[src/rtl/gpc_axil_arbiter_if.sv]
`timescale 1ns/1ps
// gpc_axil_arbiter_if
// One AXI-Lite link: AR, R, AW, W and B channels.
//   master modport : drives requests (ar*/aw*/w*, rready, bready) and
//                    receives readies and responses.
//   slave modport  : the opposite direction.
// Parameters: ADDR_WIDTH, DATA_WIDTH, STRB_WIDTH (= DATA_WIDTH/8).
interface gpc_axil_arbiter_if #(
    parameter int ADDR_WIDTH = 64,
    parameter int DATA_WIDTH = 64,
    parameter int STRB_WIDTH = DATA_WIDTH / 8
);
    logic [ADDR_WIDTH-1:0] araddr;
    logic [2:0]            arprot;
    logic                  arvalid;
    logic                  arready;
    logic [DATA_WIDTH-1:0] rdata;
    logic [1:0]            rresp;
    logic                  rvalid;
    logic                  rready;
    logic [ADDR_WIDTH-1:0] awaddr;
    logic [2:0]            awprot;
    logic                  awvalid;
    logic                  awready;
    logic [DATA_WIDTH-1:0] wdata;
    logic [STRB_WIDTH-1:0] wstrb;
    logic                  wvalid;
    logic                  wready;
    logic [1:0]            bresp;
    logic                  bvalid;
    logic                  bready;

    modport master (
        output araddr, arprot, arvalid, input arready,
        input  rdata, rresp, rvalid,    output rready,
        output awaddr, awprot, awvalid, input awready,
        output wdata, wstrb, wvalid,    input wready,
        input  bresp, bvalid,           output bready
    );

    modport slave (
        input  araddr, arprot, arvalid, output arready,
        output rdata, rresp, rvalid,    input rready,
        input  awaddr, awprot, awvalid, output awready,
        input  wdata, wstrb, wvalid,    output wready,
        output bresp, bvalid,           input bready
    );
endinterface

[src/rtl/gpc_axil_arbiter.sv]
`timescale 1ns/1ps
// gpc_axil_arbiter
// Shares one AXI-Lite slave (the GPC register bridge) between two masters:
// s0_axil (host CPU) and s1_axil (frame sequencer). Read and write paths
// are arbitrated independently, each with one outstanding transaction; a
// grant is held until that transaction's response handshake completes.
//
// Build option: define GPC_AXIL_ARB_RR_EN for round-robin arbitration with
// separate read/write "last granted" pointers (reset to 1 so master 0 wins
// first). Without it, master 0 always wins simultaneous requests.
//
// Ports:
//   clk, rst      clock; asynchronous active-high reset
//   s0_axil       slave modport, master 0 side
//   s1_axil       slave modport, master 1 side
//   m_axil        master modport, towards the bridge
//   rd_state_o    read FSM state  (0 idle, 1 addr, 2 resp)
//   wr_state_o    write FSM state (0 idle, 1 xfer, 2 resp)
//   rd_gnt_o      current read grant (master index)
//   wr_gnt_o      current write grant (master index)
//
// Handshake: a transfer happens on a rising clk edge where valid and ready
// are both high. Valid never waits on ready. Ready/valid seen by a master
// are combinational pass-throughs of the bridge's, gated by grant and state,
// so upstream logic must not feed them back into its own valid.
module gpc_axil_arbiter #(
    parameter int ADDR_WIDTH = 64,
    parameter int DATA_WIDTH = 64,
    parameter int STRB_WIDTH = DATA_WIDTH / 8
) (
    input  logic                clk,
    input  logic                rst,
    gpc_axil_arbiter_if.slave   s0_axil,
    gpc_axil_arbiter_if.slave   s1_axil,
    gpc_axil_arbiter_if.master  m_axil,
    output logic [1:0]          rd_state_o,
    output logic [1:0]          wr_state_o,
    output logic                rd_gnt_o,
    output logic                wr_gnt_o
);

    typedef enum logic [1:0] {RD_IDLE = 2'd0, RD_ADDR = 2'd1, RD_RESP = 2'd2} rd_state_e;
    typedef enum logic [1:0] {WR_IDLE = 2'd0, WR_XFER = 2'd1, WR_RESP = 2'd2} wr_state_e;

    rd_state_e rd_state_q, rd_state_d;
    wr_state_e wr_state_q, wr_state_d;
    logic      rgnt_q, rgnt_d;
    logic      wgnt_q, wgnt_d;
    logic      aw_done_q, aw_done_d;
    logic      w_done_q, w_done_d;

    // Granted master's request/accept signals.
    logic rsel_arvalid, rsel_rready;
    logic wsel_awvalid, wsel_wvalid, wsel_bready;
    logic rd_ar_hs, rd_r_hs, wr_aw_hs, wr_w_hs, wr_b_hs;
    logic rd_pick, wr_pick;

    logic [ADDR_WIDTH-1:0] ar_addr_mux, aw_addr_mux;
    logic [DATA_WIDTH-1:0] w_data_mux;
    logic [STRB_WIDTH-1:0] w_strb_mux;

    assign rsel_arvalid = rgnt_q ? s1_axil.arvalid : s0_axil.arvalid;
    assign rsel_rready  = rgnt_q ? s1_axil.rready  : s0_axil.rready;
    assign wsel_awvalid = wgnt_q ? s1_axil.awvalid : s0_axil.awvalid;
    assign wsel_wvalid  = wgnt_q ? s1_axil.wvalid  : s0_axil.wvalid;
    assign wsel_bready  = wgnt_q ? s1_axil.bready  : s0_axil.bready;

    assign ar_addr_mux = rgnt_q ? s1_axil.araddr : s0_axil.araddr;
    assign aw_addr_mux = wgnt_q ? s1_axil.awaddr : s0_axil.awaddr;
    assign w_data_mux  = wgnt_q ? s1_axil.wdata  : s0_axil.wdata;
    assign w_strb_mux  = wgnt_q ? s1_axil.wstrb  : s0_axil.wstrb;

    // Handshakes as seen on the bridge side; AW/W are masked once done.
    assign rd_ar_hs = (rd_state_q == RD_ADDR) && rsel_arvalid && m_axil.arready;
    assign rd_r_hs  = (rd_state_q == RD_RESP) && rsel_rready && m_axil.rvalid;
    assign wr_aw_hs = (wr_state_q == WR_XFER) && !aw_done_q && wsel_awvalid && m_axil.awready;
    assign wr_w_hs  = (wr_state_q == WR_XFER) && !w_done_q && wsel_wvalid && m_axil.wready;
    assign wr_b_hs  = (wr_state_q == WR_RESP) && wsel_bready && m_axil.bvalid;

`ifdef GPC_AXIL_ARB_RR_EN
    // Pointers hold the last granted master; on a tie the other one wins.
    logic rptr_q, rptr_d, wptr_q, wptr_d;

    assign rd_pick = (s0_axil.arvalid && s1_axil.arvalid) ? !rptr_q : s1_axil.arvalid;
    assign wr_pick = (s0_axil.awvalid && s1_axil.awvalid) ? !wptr_q : s1_axil.awvalid;
    assign rptr_d  = rd_r_hs ? rgnt_q : rptr_q;
    assign wptr_d  = wr_b_hs ? wgnt_q : wptr_q;

    always_ff @(posedge clk or posedge rst) begin
        if (rst) begin
            rptr_q <= 1'b1;
            wptr_q <= 1'b1;
        end else begin
            rptr_q <= rptr_d;
            wptr_q <= wptr_d;
        end
    end
`else
    // Fixed priority: master 1 only wins when master 0 is not requesting.
    assign rd_pick = s1_axil.arvalid && !s0_axil.arvalid;
    assign wr_pick = s1_axil.awvalid && !s0_axil.awvalid;
`endif

    // State registers.
    always_ff @(posedge clk or posedge rst) begin
        if (rst) begin
            rd_state_q <= RD_IDLE;
            wr_state_q <= WR_IDLE;
            rgnt_q     <= 1'b0;
            wgnt_q     <= 1'b0;
            aw_done_q  <= 1'b0;
            w_done_q   <= 1'b0;
        end else begin
            rd_state_q <= rd_state_d;
            wr_state_q <= wr_state_d;
            rgnt_q     <= rgnt_d;
            wgnt_q     <= wgnt_d;
            aw_done_q  <= aw_done_d;
            w_done_q   <= w_done_d;
        end
    end

    // Read next state.
    always_comb begin
        rd_state_d = rd_state_q;
        rgnt_d     = rgnt_q;
        case (rd_state_q)
            RD_IDLE: if (s0_axil.arvalid || s1_axil.arvalid) begin
                rgnt_d     = rd_pick;
                rd_state_d = RD_ADDR;
            end
            RD_ADDR: if (rd_ar_hs) rd_state_d = RD_RESP;
            RD_RESP: if (rd_r_hs)  rd_state_d = RD_IDLE;
            default: rd_state_d = RD_IDLE;
        endcase
    end

    // Write next state. AW and W finish in either order; both must be done.
    always_comb begin
        wr_state_d = wr_state_q;
        wgnt_d     = wgnt_q;
        aw_done_d  = aw_done_q;
        w_done_d   = w_done_q;
        case (wr_state_q)
            WR_IDLE: if (s0_axil.awvalid || s1_axil.awvalid) begin
                wgnt_d     = wr_pick;
                wr_state_d = WR_XFER;
            end
            WR_XFER: begin
                aw_done_d = aw_done_q || wr_aw_hs;
                w_done_d  = w_done_q || wr_w_hs;
                if (aw_done_d && w_done_d) wr_state_d = WR_RESP;
            end
            WR_RESP: if (wr_b_hs) begin
                aw_done_d  = 1'b0;
                w_done_d   = 1'b0;
                wr_state_d = WR_IDLE;
            end
            default: wr_state_d = WR_IDLE;
        endcase
    end

    // Outputs.
    always_comb begin
        m_axil.araddr   = ar_addr_mux;
        m_axil.arprot   = rgnt_q ? s1_axil.arprot : s0_axil.arprot;
        m_axil.arvalid  = (rd_state_q == RD_ADDR) && rsel_arvalid;
        m_axil.rready   = (rd_state_q == RD_RESP) && rsel_rready;
        m_axil.awaddr   = aw_addr_mux;
        m_axil.awprot   = wgnt_q ? s1_axil.awprot : s0_axil.awprot;
        m_axil.awvalid  = (wr_state_q == WR_XFER) && !aw_done_q && wsel_awvalid;
        m_axil.wdata    = w_data_mux;
        m_axil.wstrb    = w_strb_mux;
        m_axil.wvalid   = (wr_state_q == WR_XFER) && !w_done_q && wsel_wvalid;
        m_axil.bready   = (wr_state_q == WR_RESP) && wsel_bready;

        s0_axil.arready = (rd_state_q == RD_ADDR) && !rgnt_q && m_axil.arready;
        s1_axil.arready = (rd_state_q == RD_ADDR) &&  rgnt_q && m_axil.arready;
        s0_axil.rvalid  = (rd_state_q == RD_RESP) && !rgnt_q && m_axil.rvalid;
        s1_axil.rvalid  = (rd_state_q == RD_RESP) &&  rgnt_q && m_axil.rvalid;
        s0_axil.awready = (wr_state_q == WR_XFER) && !wgnt_q && !aw_done_q && m_axil.awready;
        s1_axil.awready = (wr_state_q == WR_XFER) &&  wgnt_q && !aw_done_q && m_axil.awready;
        s0_axil.wready  = (wr_state_q == WR_XFER) && !wgnt_q && !w_done_q && m_axil.wready;
        s1_axil.wready  = (wr_state_q == WR_XFER) &&  wgnt_q && !w_done_q && m_axil.wready;
        s0_axil.bvalid  = (wr_state_q == WR_RESP) && !wgnt_q && m_axil.bvalid;
        s1_axil.bvalid  = (wr_state_q == WR_RESP) &&  wgnt_q && m_axil.bvalid;

        // Response payloads are broadcast; only the valid is steered.
        s0_axil.rdata   = m_axil.rdata;
        s1_axil.rdata   = m_axil.rdata;
        s0_axil.rresp   = m_axil.rresp;
        s1_axil.rresp   = m_axil.rresp;
        s0_axil.bresp   = m_axil.bresp;
        s1_axil.bresp   = m_axil.bresp;
    end

    assign rd_state_o = rd_state_q;
    assign wr_state_o = wr_state_q;
    assign rd_gnt_o   = rgnt_q;
    assign wr_gnt_o   = wgnt_q;

endmodule

[src/flat_wrapper.sv]
// flat-port wrapper written by rule: the top's interface ports become plain ports
module gpc_axil_arbiter_flat 
#(
    parameter int ADDR_WIDTH = 64,
    parameter int DATA_WIDTH = 64,
    parameter int STRB_WIDTH = DATA_WIDTH / 8
)
  (clk, rst, rd_state_o, wr_state_o, rd_gnt_o, wr_gnt_o, s0_axil_araddr, s0_axil_arprot, s0_axil_arvalid, s0_axil_arready, s0_axil_rdata, s0_axil_rresp, s0_axil_rvalid, s0_axil_rready, s0_axil_awaddr, s0_axil_awprot, s0_axil_awvalid, s0_axil_awready, s0_axil_wdata, s0_axil_wstrb, s0_axil_wvalid, s0_axil_wready, s0_axil_bresp, s0_axil_bvalid, s0_axil_bready, s1_axil_araddr, s1_axil_arprot, s1_axil_arvalid, s1_axil_arready, s1_axil_rdata, s1_axil_rresp, s1_axil_rvalid, s1_axil_rready, s1_axil_awaddr, s1_axil_awprot, s1_axil_awvalid, s1_axil_awready, s1_axil_wdata, s1_axil_wstrb, s1_axil_wvalid, s1_axil_wready, s1_axil_bresp, s1_axil_bvalid, s1_axil_bready, m_axil_araddr, m_axil_arprot, m_axil_arvalid, m_axil_arready, m_axil_rdata, m_axil_rresp, m_axil_rvalid, m_axil_rready, m_axil_awaddr, m_axil_awprot, m_axil_awvalid, m_axil_awready, m_axil_wdata, m_axil_wstrb, m_axil_wvalid, m_axil_wready, m_axil_bresp, m_axil_bvalid, m_axil_bready);
  gpc_axil_arbiter_if #(.ADDR_WIDTH(ADDR_WIDTH), .DATA_WIDTH(DATA_WIDTH), .STRB_WIDTH(STRB_WIDTH)) s0_axil_i ();
  gpc_axil_arbiter_if #(.ADDR_WIDTH(ADDR_WIDTH), .DATA_WIDTH(DATA_WIDTH), .STRB_WIDTH(STRB_WIDTH)) s1_axil_i ();
  gpc_axil_arbiter_if #(.ADDR_WIDTH(ADDR_WIDTH), .DATA_WIDTH(DATA_WIDTH), .STRB_WIDTH(STRB_WIDTH)) m_axil_i ();
  input  logic clk;
  input  logic rst;
  output logic [1:0] rd_state_o;
  output logic [1:0] wr_state_o;
  output logic rd_gnt_o;
  output logic wr_gnt_o;
  input wire logic [$bits(s0_axil_i.araddr)-1:0] s0_axil_araddr;
  input wire logic [$bits(s0_axil_i.arprot)-1:0] s0_axil_arprot;
  input wire logic [$bits(s0_axil_i.arvalid)-1:0] s0_axil_arvalid;
  output wire logic [$bits(s0_axil_i.arready)-1:0] s0_axil_arready;
  output wire logic [$bits(s0_axil_i.rdata)-1:0] s0_axil_rdata;
  output wire logic [$bits(s0_axil_i.rresp)-1:0] s0_axil_rresp;
  output wire logic [$bits(s0_axil_i.rvalid)-1:0] s0_axil_rvalid;
  input wire logic [$bits(s0_axil_i.rready)-1:0] s0_axil_rready;
  input wire logic [$bits(s0_axil_i.awaddr)-1:0] s0_axil_awaddr;
  input wire logic [$bits(s0_axil_i.awprot)-1:0] s0_axil_awprot;
  input wire logic [$bits(s0_axil_i.awvalid)-1:0] s0_axil_awvalid;
  output wire logic [$bits(s0_axil_i.awready)-1:0] s0_axil_awready;
  input wire logic [$bits(s0_axil_i.wdata)-1:0] s0_axil_wdata;
  input wire logic [$bits(s0_axil_i.wstrb)-1:0] s0_axil_wstrb;
  input wire logic [$bits(s0_axil_i.wvalid)-1:0] s0_axil_wvalid;
  output wire logic [$bits(s0_axil_i.wready)-1:0] s0_axil_wready;
  output wire logic [$bits(s0_axil_i.bresp)-1:0] s0_axil_bresp;
  output wire logic [$bits(s0_axil_i.bvalid)-1:0] s0_axil_bvalid;
  input wire logic [$bits(s0_axil_i.bready)-1:0] s0_axil_bready;
  input wire logic [$bits(s1_axil_i.araddr)-1:0] s1_axil_araddr;
  input wire logic [$bits(s1_axil_i.arprot)-1:0] s1_axil_arprot;
  input wire logic [$bits(s1_axil_i.arvalid)-1:0] s1_axil_arvalid;
  output wire logic [$bits(s1_axil_i.arready)-1:0] s1_axil_arready;
  output wire logic [$bits(s1_axil_i.rdata)-1:0] s1_axil_rdata;
  output wire logic [$bits(s1_axil_i.rresp)-1:0] s1_axil_rresp;
  output wire logic [$bits(s1_axil_i.rvalid)-1:0] s1_axil_rvalid;
  input wire logic [$bits(s1_axil_i.rready)-1:0] s1_axil_rready;
  input wire logic [$bits(s1_axil_i.awaddr)-1:0] s1_axil_awaddr;
  input wire logic [$bits(s1_axil_i.awprot)-1:0] s1_axil_awprot;
  input wire logic [$bits(s1_axil_i.awvalid)-1:0] s1_axil_awvalid;
  output wire logic [$bits(s1_axil_i.awready)-1:0] s1_axil_awready;
  input wire logic [$bits(s1_axil_i.wdata)-1:0] s1_axil_wdata;
  input wire logic [$bits(s1_axil_i.wstrb)-1:0] s1_axil_wstrb;
  input wire logic [$bits(s1_axil_i.wvalid)-1:0] s1_axil_wvalid;
  output wire logic [$bits(s1_axil_i.wready)-1:0] s1_axil_wready;
  output wire logic [$bits(s1_axil_i.bresp)-1:0] s1_axil_bresp;
  output wire logic [$bits(s1_axil_i.bvalid)-1:0] s1_axil_bvalid;
  input wire logic [$bits(s1_axil_i.bready)-1:0] s1_axil_bready;
  output wire logic [$bits(m_axil_i.araddr)-1:0] m_axil_araddr;
  output wire logic [$bits(m_axil_i.arprot)-1:0] m_axil_arprot;
  output wire logic [$bits(m_axil_i.arvalid)-1:0] m_axil_arvalid;
  input wire logic [$bits(m_axil_i.arready)-1:0] m_axil_arready;
  input wire logic [$bits(m_axil_i.rdata)-1:0] m_axil_rdata;
  input wire logic [$bits(m_axil_i.rresp)-1:0] m_axil_rresp;
  input wire logic [$bits(m_axil_i.rvalid)-1:0] m_axil_rvalid;
  output wire logic [$bits(m_axil_i.rready)-1:0] m_axil_rready;
  output wire logic [$bits(m_axil_i.awaddr)-1:0] m_axil_awaddr;
  output wire logic [$bits(m_axil_i.awprot)-1:0] m_axil_awprot;
  output wire logic [$bits(m_axil_i.awvalid)-1:0] m_axil_awvalid;
  input wire logic [$bits(m_axil_i.awready)-1:0] m_axil_awready;
  output wire logic [$bits(m_axil_i.wdata)-1:0] m_axil_wdata;
  output wire logic [$bits(m_axil_i.wstrb)-1:0] m_axil_wstrb;
  output wire logic [$bits(m_axil_i.wvalid)-1:0] m_axil_wvalid;
  input wire logic [$bits(m_axil_i.wready)-1:0] m_axil_wready;
  input wire logic [$bits(m_axil_i.bresp)-1:0] m_axil_bresp;
  input wire logic [$bits(m_axil_i.bvalid)-1:0] m_axil_bvalid;
  output wire logic [$bits(m_axil_i.bready)-1:0] m_axil_bready;
  assign s0_axil_i.araddr = s0_axil_araddr;
  assign s0_axil_i.arprot = s0_axil_arprot;
  assign s0_axil_i.arvalid = s0_axil_arvalid;
  assign s0_axil_arready = s0_axil_i.arready;
  assign s0_axil_rdata = s0_axil_i.rdata;
  assign s0_axil_rresp = s0_axil_i.rresp;
  assign s0_axil_rvalid = s0_axil_i.rvalid;
  assign s0_axil_i.rready = s0_axil_rready;
  assign s0_axil_i.awaddr = s0_axil_awaddr;
  assign s0_axil_i.awprot = s0_axil_awprot;
  assign s0_axil_i.awvalid = s0_axil_awvalid;
  assign s0_axil_awready = s0_axil_i.awready;
  assign s0_axil_i.wdata = s0_axil_wdata;
  assign s0_axil_i.wstrb = s0_axil_wstrb;
  assign s0_axil_i.wvalid = s0_axil_wvalid;
  assign s0_axil_wready = s0_axil_i.wready;
  assign s0_axil_bresp = s0_axil_i.bresp;
  assign s0_axil_bvalid = s0_axil_i.bvalid;
  assign s0_axil_i.bready = s0_axil_bready;
  assign s1_axil_i.araddr = s1_axil_araddr;
  assign s1_axil_i.arprot = s1_axil_arprot;
  assign s1_axil_i.arvalid = s1_axil_arvalid;
  assign s1_axil_arready = s1_axil_i.arready;
  assign s1_axil_rdata = s1_axil_i.rdata;
  assign s1_axil_rresp = s1_axil_i.rresp;
  assign s1_axil_rvalid = s1_axil_i.rvalid;
  assign s1_axil_i.rready = s1_axil_rready;
  assign s1_axil_i.awaddr = s1_axil_awaddr;
  assign s1_axil_i.awprot = s1_axil_awprot;
  assign s1_axil_i.awvalid = s1_axil_awvalid;
  assign s1_axil_awready = s1_axil_i.awready;
  assign s1_axil_i.wdata = s1_axil_wdata;
  assign s1_axil_i.wstrb = s1_axil_wstrb;
  assign s1_axil_i.wvalid = s1_axil_wvalid;
  assign s1_axil_wready = s1_axil_i.wready;
  assign s1_axil_bresp = s1_axil_i.bresp;
  assign s1_axil_bvalid = s1_axil_i.bvalid;
  assign s1_axil_i.bready = s1_axil_bready;
  assign m_axil_araddr = m_axil_i.araddr;
  assign m_axil_arprot = m_axil_i.arprot;
  assign m_axil_arvalid = m_axil_i.arvalid;
  assign m_axil_i.arready = m_axil_arready;
  assign m_axil_i.rdata = m_axil_rdata;
  assign m_axil_i.rresp = m_axil_rresp;
  assign m_axil_i.rvalid = m_axil_rvalid;
  assign m_axil_rready = m_axil_i.rready;
  assign m_axil_awaddr = m_axil_i.awaddr;
  assign m_axil_awprot = m_axil_i.awprot;
  assign m_axil_awvalid = m_axil_i.awvalid;
  assign m_axil_i.awready = m_axil_awready;
  assign m_axil_wdata = m_axil_i.wdata;
  assign m_axil_wstrb = m_axil_i.wstrb;
  assign m_axil_wvalid = m_axil_i.wvalid;
  assign m_axil_i.wready = m_axil_wready;
  assign m_axil_i.bresp = m_axil_bresp;
  assign m_axil_i.bvalid = m_axil_bvalid;
  assign m_axil_bready = m_axil_i.bready;
  gpc_axil_arbiter #(.ADDR_WIDTH(ADDR_WIDTH), .DATA_WIDTH(DATA_WIDTH), .STRB_WIDTH(STRB_WIDTH)) u_core (.clk(clk), .rst(rst), .s0_axil(s0_axil_i), .s1_axil(s1_axil_i), .m_axil(m_axil_i), .rd_state_o(rd_state_o), .wr_state_o(wr_state_o), .rd_gnt_o(rd_gnt_o), .wr_gnt_o(wr_gnt_o));
endmodule
[config.mk]
export PLATFORM = ihp-sg13g2
export DESIGN_NAME = gpc_axil_arbiter_flat
export DESIGN_NICKNAME = d
export VERILOG_FILES = /design/src/rtl/gpc_axil_arbiter_if.sv /design/src/rtl/gpc_axil_arbiter.sv /design/src/flat_wrapper.sv
export SDC_FILE = /design/constraint.sdc
export NUM_CORES = 1
export LEC_CHECK = 0
export BUFFER_PORTS_ARGS = -buffer_cell sg13g2_buf_2
export CORE_AREA = 18 18 280 283
export DETAILED_ROUTE_END_ITERATION = 16
export DIE_AREA = 0 0 298 301
export PLACE_DENSITY = 0.37
export SYNTH_ARGS = -nofsm -noshare
export SYNTH_HDL_FRONTEND = slang
export SYNTH_SLANG_ARGS = --single-unit
[constraint.sdc]
create_clock -name clk -period 1.45 [get_ports clk]
set_clock_uncertainty 0.2 [all_clocks]
set_input_delay 0.29 -clock clk [delete_from_list [all_inputs] [get_ports clk]]
set_output_delay 0.29 -clock clk [all_outputs]
set_load 0.1 [all_outputs]
Yosys cells after proc, flatten, opt, wreduce, memory -nomap -nowiden --
Index checks and enable logic that the tools add are counted.
Storage, ports and cells: flip-flop bits (word level) 8, latch bits 0, bits in writable memories 0, ROM bits 0, input bits 497, output and inout port bits 363, memories 0
Cells by class: $add $sub $neg 0, multiply operators 0, divide/modulo/power cells 0, order comparisons 0, equality and inequality tests 10, shift operators 0, multiplexer cells 22, bitwise gates (word level) 0, reductions and logical operators 55
Operators by type and width (number):
- $mux W64 | 3
- $logic_and A1 B1 Y1 | 37
- $mux W2 | 6
- $ne A2 B1 Y1 const B | 6
- $pmux W2 S3 | 2
- $mux W8 | 1
- $logic_not A1 Y1 | 6
- $mux W1 | 6
- $mux W3 | 2
- $reduce_and A2 Y1 | 3
- $reduce_and A3 Y1 | 2
- $eq A2 B1 Y1 const B | 2
- $eq A2 B2 Y1 const B | 2
- $logic_not A2 Y1 | 2
- $logic_or A1 B1 Y1 | 4
- $pmux W1 S2 | 2
- $reduce_bool A2 Y1 | 1

Logic depth before layout (Yosys ltp) --
Gate-level depths: netlist of run 1.
word-level depth 8, mapped depth 5, gate-level depth less buffers 4

Worst setup path after synthesis of run 1 --
OpenSTA, ideal clock, no wires.
path type reg2out, start reg u_core.rgnt_q (netlist: u_core.rd_gnt_o), end out s0_axil_rvalid, data arrival time 1.683 ns, slack -0.723 ns, cell stages (with the launch flop) 4, buffers on the path 2, path through dfrbpq_1 -> buf_2 -> buf_2 -> nor3_1
On the way: word-level cells in the longest chain between the ends 3
RTL lines:
- start, declared | line gpc_axil_arbiter.sv:47 | logic rgnt_q, rgnt_d;
- start signal, assigned | line gpc_axil_arbiter.sv:116 | rgnt_q <= rgnt_d;
- $logic_not A1 Y1 | line gpc_axil_arbiter.sv:179 | s0_axil.rvalid = (rd_state_q == RD_RESP) && !rgnt_q && m_axil.rvalid;
- $logic_and A1 B1 Y1 (2 in a row) | line gpc_axil_arbiter.sv:179
- end, declared | line flat_wrapper.sv:24 | output wire logic [$bits(s0_axil_i.rvalid)-1:0] s0_axil_rvalid;
Every way passes these cells.

Worst setup path after layout of run 1 --
start reg u_core.wgnt_q (netlist: u_core.wr_gnt_o), end out m_axil_wdata[36]
On the way: word-level cells in the longest chain between the ends 1
RTL lines:
- start, declared | line gpc_axil_arbiter.sv:48 | logic wgnt_q, wgnt_d;
- start signal, assigned | line gpc_axil_arbiter.sv:117 | wgnt_q <= wgnt_d;
- $mux W64 | line gpc_axil_arbiter.sv:70 | assign w_data_mux = wgnt_q ? s1_axil.wdata : s0_axil.wdata;
- end, declared | line flat_wrapper.sv:68 | output wire logic [$bits(m_axil_i.wdata)-1:0] m_axil_wdata;
Every way passes these cells.

==> impl_metrics.py, run 1 <==
metrics = {
    "route": {
        "drc_errors": 0,
        "via_per_inst": 5.112,
        "dr_total_vias": 5127,
        "drt_iter0_drc": 137,
        "drt_pre_antenna_iters": 4,
        "wl_per_cell_um": 49.04,
        "wirelength_mm": 49.19,
        "ant_nets": 0,
    },
    "synth": {
        "yosysMostFrequentCell": "mux2_1",
        "ys_ff_latch": 8,
        "synthTopCellsByCount": "209 x mux2_1, 136 x buf_1, 24 x buf_2",
        "yosysTopAreaCellShare": 0.6370,
        "syn_avg_cell_area_sq_um": 13.59,
        "synthTopCellsByArea": "mux2_1 64%, buf_1 17%, dfrbpq_1 6.6%, buf_2 3.7%, and2_1 1.2%",
        "synth_top_cell_by_area": "mux2_1",
        "synth-seq-area-share": 0.06583,
        "synth_nets": 935,
        "syn_inst": 438,
        "ys.flop_type": "dfrbpq_1",
        "synth_cell_type_count": 21,
        "yosys_warnings": 1,
        "netlist_area_sq_mm": 0.005953,
    },
    "timing": {
        "maxSlewHeadroom": 0.8915,
        "rsz0062_at_grt": "yes",
        "hold_violations": 0,
        "slew_violations": 0,
        "setup_violations": 0,
        "holdWs_ns": 0.09889,
        "period_needed_ns": 1.448,
        "fin_crit_sh": 0.9984,
        "max_slew.worst_pin.slew_ns": 0.2721,
        "setup_tns_ns": 0,
        "max_freq_mhz": 690.7,
        "drv_fanout": 0,
    },
    "place": {
        "post-dp-hpwl_mm": 46.24,
        "io_buffers": 655,
        "place.gp.congestion": 0.6492,
        "dp.cells": 986,
    },
    "clocking": {
        "cts.sinks": 8,
        "numCtsBuffers": 3,
        "root_buffer": "buf_8",
        "htree_levels": 1,
        "clock_latency_ns": 0.12,
        "clk_pin_slew_ns": 0.03,
        "cts_tree": "done",
        "clockBufferDepth": 2,
    },
    "flow_run": {
        "cap_violations": 0,
    },
    "pwr": {
        "p_total_mw": 20.22,
        "leakage_nw": 3363,
        "vdd_drop_max_mv": 15.12,
        "p_per_area_mw_per_mm2": 999.7,
    },
    "setup_path": {
        "reg2reg_depth": 7,
        "startpoint_type": "flop",
        "worstSetupPathType": "flop to output pin",
        "startpoint": "u_core.wr_gnt_o",
        "cp-endpoint": "m_axil_wdata[36]",
        "crit_fanout": 8,
        "crit_chain": "buf_8, buf_16, buf_4, mux2_2, buf_16",
        "path_common_cell": "buf_16",
        "required_ns": 0.96,
        "cp-end-kind": "output pin",
        "r2r_end": "u_core.wr_state_o[1]",
        "r2r_start": "u_core.wr_gnt_o",
        "cpMaxStageDelayCell": "dfrbpq_2",
        "cpPeakStageDelay_ns": 0.22,
        "r2r_slack_ns": 0.08,
        "arrival_ns": 0.96,
    },
    "floorplan": {
        "die_area_sq_mm": 0.08970,
        "initial_core_util": 0.08725,
        "tap_cells": 0,
        "die_height_um": 301,
        "rows": 69,
        "ios": 860,
        "die_w_um": 298,
        "core-area_sq_mm": 0.06823,
    },
    "grt": {
        "grt_first_pass_wirelength_mm": 62.49,
        "grt_usage": 0.06680,
        "grt.overflow.total": 0,
        "antenna_found_initial": 0,
        "grt_max_degree": 9,
        "grt_pass1_vias": 5929,
    },
    "cells_and_area": {
        "final_cells": 1003,
        "diodes": 0,
        "area_delta_synth_final_pct": 239.8,
        "fin_nets": 1501,
        "drive_gt1_frac": 0.9342,
    },
    "status": {
        "status": "finished, final reports clean",
    },
    "hold_path": {
        "min_path_type": "flop to flop",
    },
}
==> sequential cells by signal, summed over array words and instances, names as in the netlist <==
register,count
u_core.wr_gnt_o,1
u_core.aw_done_q,1
u_core.wr_state_o,2
u_core.w_done_q,1
u_core.rd_gnt_o,1
u_core.rd_state_o,2
==> logic make-up (layout without fill, tap and decap cells) <==
group | count (synthesis) | in the layout | share of synthesized area
AO/OA/AOI/OAI | 13 | 13 | 0.02315
AND/OR/NAND/NOR | 41 | 41 | 0.05974
multiplexers | 210 | 210 | 0.6404
buffers and inverters | 166 | 731 | 0.2109
flip-flops | 8 | 8 | 0.06583
==> worst max-delay path, delay by kind of cell, from the launching register on <==
| family | cells | cell delay, ns |
|---|---|---|
| buffers and inverters | 4 | 0.39 |
| DFF | 1 | 0.22 |
| muxes | 1 | 0.20 |
==> how the worst min path moves through the flow <==
stage                                     from              endpoint  depth (start not counted)
final                     u_core.rd_state_o[0]  u_core.rd_state_o[0]                          1
after global routing      u_core.rd_state_o[0]  u_core.rd_state_o[0]                          1
after CTS                 u_core.rd_state_o[0]  u_core.rd_state_o[0]                          1
after detailed placement  u_core.rd_state_o[0]  u_core.rd_state_o[0]                          1
after global placement    u_core.rd_state_o[0]  u_core.rd_state_o[0]                          1
after floorplan                u_core.w_done_q       u_core.w_done_q                          2
==> layout make-up <==
type	count	area, sq um
clock buffers	4	78.02
fillers	4407	48000
inverters	5	27.22
multi-input cells	264	4741
flip-flops and latches	8	402.8
repair buffers	722	14980
==> report_power, final <==
group / total [mW] / switching, mW / internal (mW)
clock network: 0.235 / 0.0725 / 0.160
registers: 0.561 / 0.102 / 0.459
logic: 19.4 / 9.54 / 9.89
total: 20.2 / 9.71 / 10.5
==> per-stage QoR <==
stage / setup slack (ns) / util / instance area (sq um)
finish: 0.002266 / 0.2965 / 20230
CTS: -0.03284 / 0.2917 / 19900
detailed placement: 0.06489 / 0.2872 / 19590
global placement: 0.07572 / 0.2872 / 19590
global route: -0.05565 / 0.2965 / 20230
floorplan: -0.08951 / - / 6659
==> routing by layer <==
| metal | global-route usage | up-vias | wire length (um) |
|---|---|---|---|
| Metal4 | 0.0008196 | 4 | 289 |
| Metal1 | - | 2534 | - |
| Metal5 | 0.0009906 | - | 187 |
| Metal3 | 0.1300 | 35 | 26140 |
| Metal2 | 0.1349 | 2554 | 22570 |
==> timing repair <==
item                                    4_1_cts  5_1_grt
endpoints found under the setup margin      123      128
resized for setup                            33       29
hold buffers                                  0        0
gates cloned                                  0        0
pin swaps                                     0        2
setup buffers                                 1       12
==> placed cells by master (no fill, tap or decap) <==
master	n
mux2_1	6
nor3_1	1
nor3_2	2
nand3_1	4
a22oi_1	2
mux2_2	204
nand2b_2	1
o21ai_1	2
nor2_1	2
buf_2	448
nand2_2	2
and3_2	3
dfrbpq_1	2
nand2b_1	2
dfrbpq_2	6
inv_1	5
nor2_2	5
and2_2	5
buf_8	28
buf_4	8
or2_1	1
buf_1	20
nor2b_1	2
nand2_1	6
a221oi_1	1
a21oi_2	1
a21o_1	3
nor2b_2	2
buf_16	222
and2_1	3
a21oi_1	4
(Power assumes the default switching activity.)
==> run 2: changes to the inputs <==
==> constraint.sdc (replaced) <==
create_clock -name clk -period 1.45 [get_ports clk]
set_clock_uncertainty 0.2 [all_clocks]
set_input_delay 0 -clock clk [delete_from_list [all_inputs] [get_ports clk]]
set_output_delay 0 -clock clk [all_outputs]
set_load 0.1 [all_outputs]
==> impl_metrics.py, run 2 (synthesis results as in run 1) <==
metrics = {
    "setup_path": {
        "crit_fanout": 7,
        "startpoint": "u_core.wr_gnt_o",
        "cp-end-kind": "flop",
        "cpPeakStageDelay_ns": 0.25,
        "reg2reg_depth": 5,
        "r2r_slack_ns": 0.10,
        "cpMaxStageDelayCell": "dfrbpq_2",
        "cp-endpoint": "u_core.wr_state_o[1]",
        "r2r_end": "u_core.wr_state_o[1]",
        "startpoint_type": "flop",
        "crit_chain": "buf_2, mux2_2, nand3_1, a221oi_1, a21o_1",
        "worstSetupPathType": "flop to flop",
        "r2r_start": "u_core.wr_gnt_o",
        "required_ns": 1.26,
        "arrival_ns": 1.16,
    },
    "route": {
        "dr_total_vias": 5496,
        "wl_per_cell_um": 54.32,
        "drt_iter0_drc": 180,
        "ant_nets": 0,
        "wirelength_mm": 58.18,
        "drc_errors": 0,
        "via_per_inst": 5.132,
        "drt_pre_antenna_iters": 4,
    },
    "pwr": {
        "vdd_drop_max_mv": 10.73,
        "leakage_nw": 3413,
        "p_total_mw": 17.80,
        "p_per_area_mw_per_mm2": 994.1,
    },
    "cells_and_area": {
        "diodes": 0,
        "area_delta_synth_final_pct": 200.9,
        "fin_nets": 1569,
        "final_cell_mix": "527 x buf_2, 209 x mux2_1, 142 x buf_16",
        "drive_gt1_frac": 0.6536,
        "layout_commonest_cell": "buf_2",
        "final_cells": 1071,
        "fillCellCount": 4627,
    },
    "clocking": {
        "numCtsBuffers": 3,
        "clock_latency_ns": 0.13,
        "clockBufferDepth": 2,
        "htree_levels": 1,
        "cts_tree": "done",
        "root_buffer": "buf_8",
        "cts.sinks": 8,
        "clk_pin_slew_ns": 0.03,
    },
    "timing": {
        "drv_fanout": 0,
        "max_slew.worst_pin.slew_ns": 0.9720,
        "period_needed_ns": 1.347,
        "maxSlewHeadroom": 0.6123,
        "rsz0062_at_grt": "no",
        "hold_violations": 0,
        "slew_violations": 0,
        "fin_crit_sh": 0.9289,
        "setup_violations": 0,
        "max_freq_mhz": 742.4,
    },
    "floorplan": {
        "die_area_sq_mm": 0.08970,
        "rows": 69,
        "core-area_sq_mm": 0.06823,
        "tap_cells": 0,
        "initial_core_util": 0.08725,
        "die_height_um": 301,
        "ios": 860,
        "die_w_um": 298,
    },
    "hold_path": {
        "min_path_type": "input pin to flop",
    },
    "grt": {
        "grt_max_degree": 9,
        "antenna_found_initial": 0,
        "grt_pass1_vias": 6263,
        "grt_first_pass_wirelength_mm": 72.62,
        "grt.overflow.total": 0,
        "grt_usage": 0.07919,
    },
    "status": {
        "status": "finished, final reports clean",
    },
    "flow_run": {
        "cap_violations": 0,
    },
    "place": {
        "place.gp.congestion": 0.6501,
        "io_buffers": 655,
        "post-dp-hpwl_mm": 51.58,
        "dp.cells": 986,
    },
}
## run 2: worst max-delay path, delay by kind of cell, from the launching register on
kind	cells	cell delay, ns
flip-flops	1	0.25
multiplexers	1	0.15
buffers and inverters	1	0.19
AO/OA/AOI/OAI	2	0.29
AND/OR/NAND/NOR	1	0.15
## run 2: how the worst min path moves through the flow
stage	slack (ns)	endpoint	cells after the start	from
2_1_floorplan	-0.13	u_core.wr_gnt_o	1	s0_axil_awvalid
3_3_place_gp	-0.20	s0_axil_rdata[34]	0	m_axil_rdata[34]
3_5_place_dp	-0.20	s0_axil_rdata[34]	0	m_axil_rdata[34]
4_1_cts	0.06	u_core.rd_state_o[1]	5	s1_axil_rready
5_1_grt	0.09	u_core.rd_state_o[1]	5	s1_axil_rready
6_report	0.07	u_core.rd_state_o[1]	5	s1_axil_rready
## run 2: metrics by stage
step / hold WS (ns) / TNS [ns] / utilization / instance area, sq um / worst slack [ns]
after floorplan: -0.1280 / -0.2204 / - / 5991 / -0.2185
after global placement: -0.1994 / 0 / 0.2418 / 16500 / 0.1664
after detailed placement: -0.1994 / 0 / 0.2419 / 16500 / 0.1157
after CTS: 0.05538 / 0 / 0.2625 / 17910 / 0.002501
after global routing: 0.09235 / 0 / 0.2625 / 17910 / 0.001280
final: 0.06582 / 0 / 0.2625 / 17910 / 0.1031
## run 2: layer usage
metal	wire [um]	part of all wire	GRT usage
Metal5	341	0.0059	0.001829
Metal4	497	0.0085	0.0004821
Metal2	30580	0.53	0.1861
Metal3	26760	0.46	0.1335
## run 2: timing repair
action	4_1_cts	5_1_grt
setup buffers	1	0
gates resized for setup	0	2
hold endpoints to repair	144	0
hold buffers	81	0
setup endpoints to repair	4	6
## run 2: layout make-up
type	count	area (sq um)	area share
clock buffers	4	78.02	0.004356
inverters	5	27.22	0.001520
multi-input cells	264	4340	0.2423
flip-flops and latches	8	397.4	0.02219
repair buffers	790	13070	0.7296
## run 2: report_power, final
group | internal (mW) | total, mW | switching (mW)
Sequential | 0.452 | 0.567 | 0.115
Clock | 0.160 | 0.235 | 0.0724
Combinational | 7.18 | 17.0 | 9.83
==> run 3: changes to the inputs <==
--- a/config.mk
+++ b/config.mk
@@ -9,7 +9,9 @@
 export CORE_AREA = 18 18 280 283
 export DETAILED_ROUTE_END_ITERATION = 16
 export DIE_AREA = 0 0 298 301
+export GPL_ROUTABILITY_DRIVEN = 0
 export PLACE_DENSITY = 0.37
+export RECOVER_POWER = 50
 export SYNTH_ARGS = -nofsm -noshare
 export SYNTH_HDL_FRONTEND = slang
 export SYNTH_SLANG_ARGS = --single-unit
==> impl_metrics.py, run 3 (synthesis results as in run 1) <==
metrics = {
    "setup_path": {
        "reg2reg_depth": 5,
        "crit_buf_inv": 1,
        "startpoint_type": "flop",
        "arrival_ns": 1.16,
        "r2r_slack_ns": 0.10,
        "worstSetupPathType": "flop to flop",
        "cp-end-kind": "flop",
        "cp_top_family": "compound AO/OA/AOI/OAI gates",
        "cpMaxStageDelayCell": "dfrbpq_2",
        "crit_cells": 5,
        "required_ns": 1.26,
        "crit_chain": "buf_2, mux2_2, nand3_1, a221oi_1, a21o_1",
        "crit_fanout": 7,
        "cpPeakStageDelay_ns": 0.25,
    },
    "hold_path": {
        "min_path_type": "input pin to flop",
        "whs_path_depth": 5,
    },
    "cells_and_area": {
        "fin_nets": 1569,
        "seq_area_sq_um": 397.4,
        "layout_commonest_cell": "buf_2",
        "area_delta_synth_final_pct": 192.0,
        "drive_gt1_frac": 0.6256,
        "fillCellCount": 4687,
        "final_cell_mix": "510 x buf_2, 209 x mux2_1, 129 x buf_16",
        "diodes": 0,
        "multi_input_area_sq_mm": 0.004340,
    },
    "grt": {
        "grt_first_pass_wirelength_mm": 72.62,
        "grt_max_degree": 9,
        "grt_pass1_vias": 6263,
        "grt.overflow.total": 0,
        "grt_usage": 0.07919,
        "antenna_found_initial": 0,
    },
    "floorplan": {
        "ios": 860,
        "die_area_sq_mm": 0.08970,
        "die_w_um": 298,
        "rows": 69,
        "initial_core_util": 0.08725,
        "die_height_um": 301,
        "tap_cells": 0,
        "core-area_sq_mm": 0.06823,
    },
    "timing": {
        "rsz0062_at_grt": "no",
        "hold_violations": 0,
        "drv_fanout": 0,
        "max_freq_mhz": 742.5,
        "slew_violations": 0,
        "fin_crit_sh": 0.9288,
        "max_slew.worst_pin.slew_ns": 0.9715,
        "setup_tns_ns": 0,
        "maxSlewHeadroom": 0.6125,
        "holdWs_ns": 0.06497,
        "period_needed_ns": 1.347,
        "setup_violations": 0,
    },
    "pwr": {
        "leakage_nw": 3423,
        "vdd_drop_max_mv": 10.11,
        "p_per_area_mw_per_mm2": 998.7,
    },
    "route": {
        "drc_errors": 0,
        "wirelength_mm": 58.19,
        "ant_nets": 0,
        "drt_iter0_drc": 175,
        "drt_pre_antenna_iters": 4,
        "via_per_inst": 5.156,
        "dr_total_vias": 5522,
        "wl_per_cell_um": 54.33,
    },
    "place": {
        "io_buffers": 655,
        "post-dp-hpwl_mm": 51.58,
    },
    "flow_run": {
        "cap_violations": 0,
    },
    "clocking": {
        "clk_pin_slew_ns": 0.03,
        "clock_latency_ns": 0.13,
        "htree_levels": 1,
        "clockBufferDepth": 2,
        "numCtsBuffers": 3,
        "cts_tree": "done",
        "root_buffer": "buf_8",
        "cts.sinks": 8,
    },
    "status": {
        "status": "finished, final reports clean",
    },
}
run 3: cell count changes in the layout (fill, tap and decap cells not counted):
cell    change
buf_16     -13
buf_2      -17
buf_1      +30
run 3: path summary, 6_finish.rpt:
path	from	end
hold reg to reg	u_core.w_done_q	u_core.w_done_q
max in group asynchronous	rst	u_core.wr_state_o[1]
hold / removal	s1_axil_rready	u_core.rd_state_o[1]
min in group asynchronous	rst	u_core.rd_gnt_o
setup / recovery	u_core.wr_gnt_o	u_core.wr_state_o[1]
setup reg to reg	u_core.wr_gnt_o	u_core.wr_state_o[1]
run 3: worst min-delay path: stages:
cell,delay [ns]
buf_2,0.05
nand2_1,0.06
a21oi_2,0.07
a21oi_1,0.09
a21o_1,0.08
run 3: final cells by class:
cell class | count | area share
Clock buffer | 4 | 0.004488
Inverter | 5 | 0.001566
Timing Repair Buffer | 790 | 0.7214
Multi-Input combinational cell | 264 | 0.2497
Sequential cell | 8 | 0.02286
run 3: power breakdown:
group / total, mW / internal, mW / switching [mW]
Sequential: 0.565 / 0.452 / 0.114
Clock: 0.235 / 0.160 / 0.0724
Combinational: 16.6 / 6.79 / 9.77
Total: 17.4 / 7.40 / 9.96
run 3: what timing repair did:
item	CTS	global route
setup buffers	1	0
hold endpoints to repair	144	0
hold buffers	81	0
setup endpoints to repair	4	6
gates resized for setup	0	2
run 3: metal layers:
metal / wire [um] / vias up / GRT usage
Metal5: 341 / - / 0.001829
Metal4: 640 / 6 / 0.0004821
Metal3: 26790 / 72 / 0.1335
Metal2: 30420 / 2776 / 0.1861
Metal1: - / 2668 / -
run 3: per-stage QoR:
step	std cells	utilization	cell area [sq um]	power (mW)	setup slack [ns]
final	1071	0.2548	17380	17.36	0.1032
after global placement	985	0.2418	16500	16.75	0.1664
after global routing	1071	0.2548	17380	17.85	0.001280
after detailed placement	986	0.2419	16500	16.74	0.1157
after CTS	1072	0.2625	17910	17.92	0.002501
after floorplan	438	-	5991	10.44	-0.2185
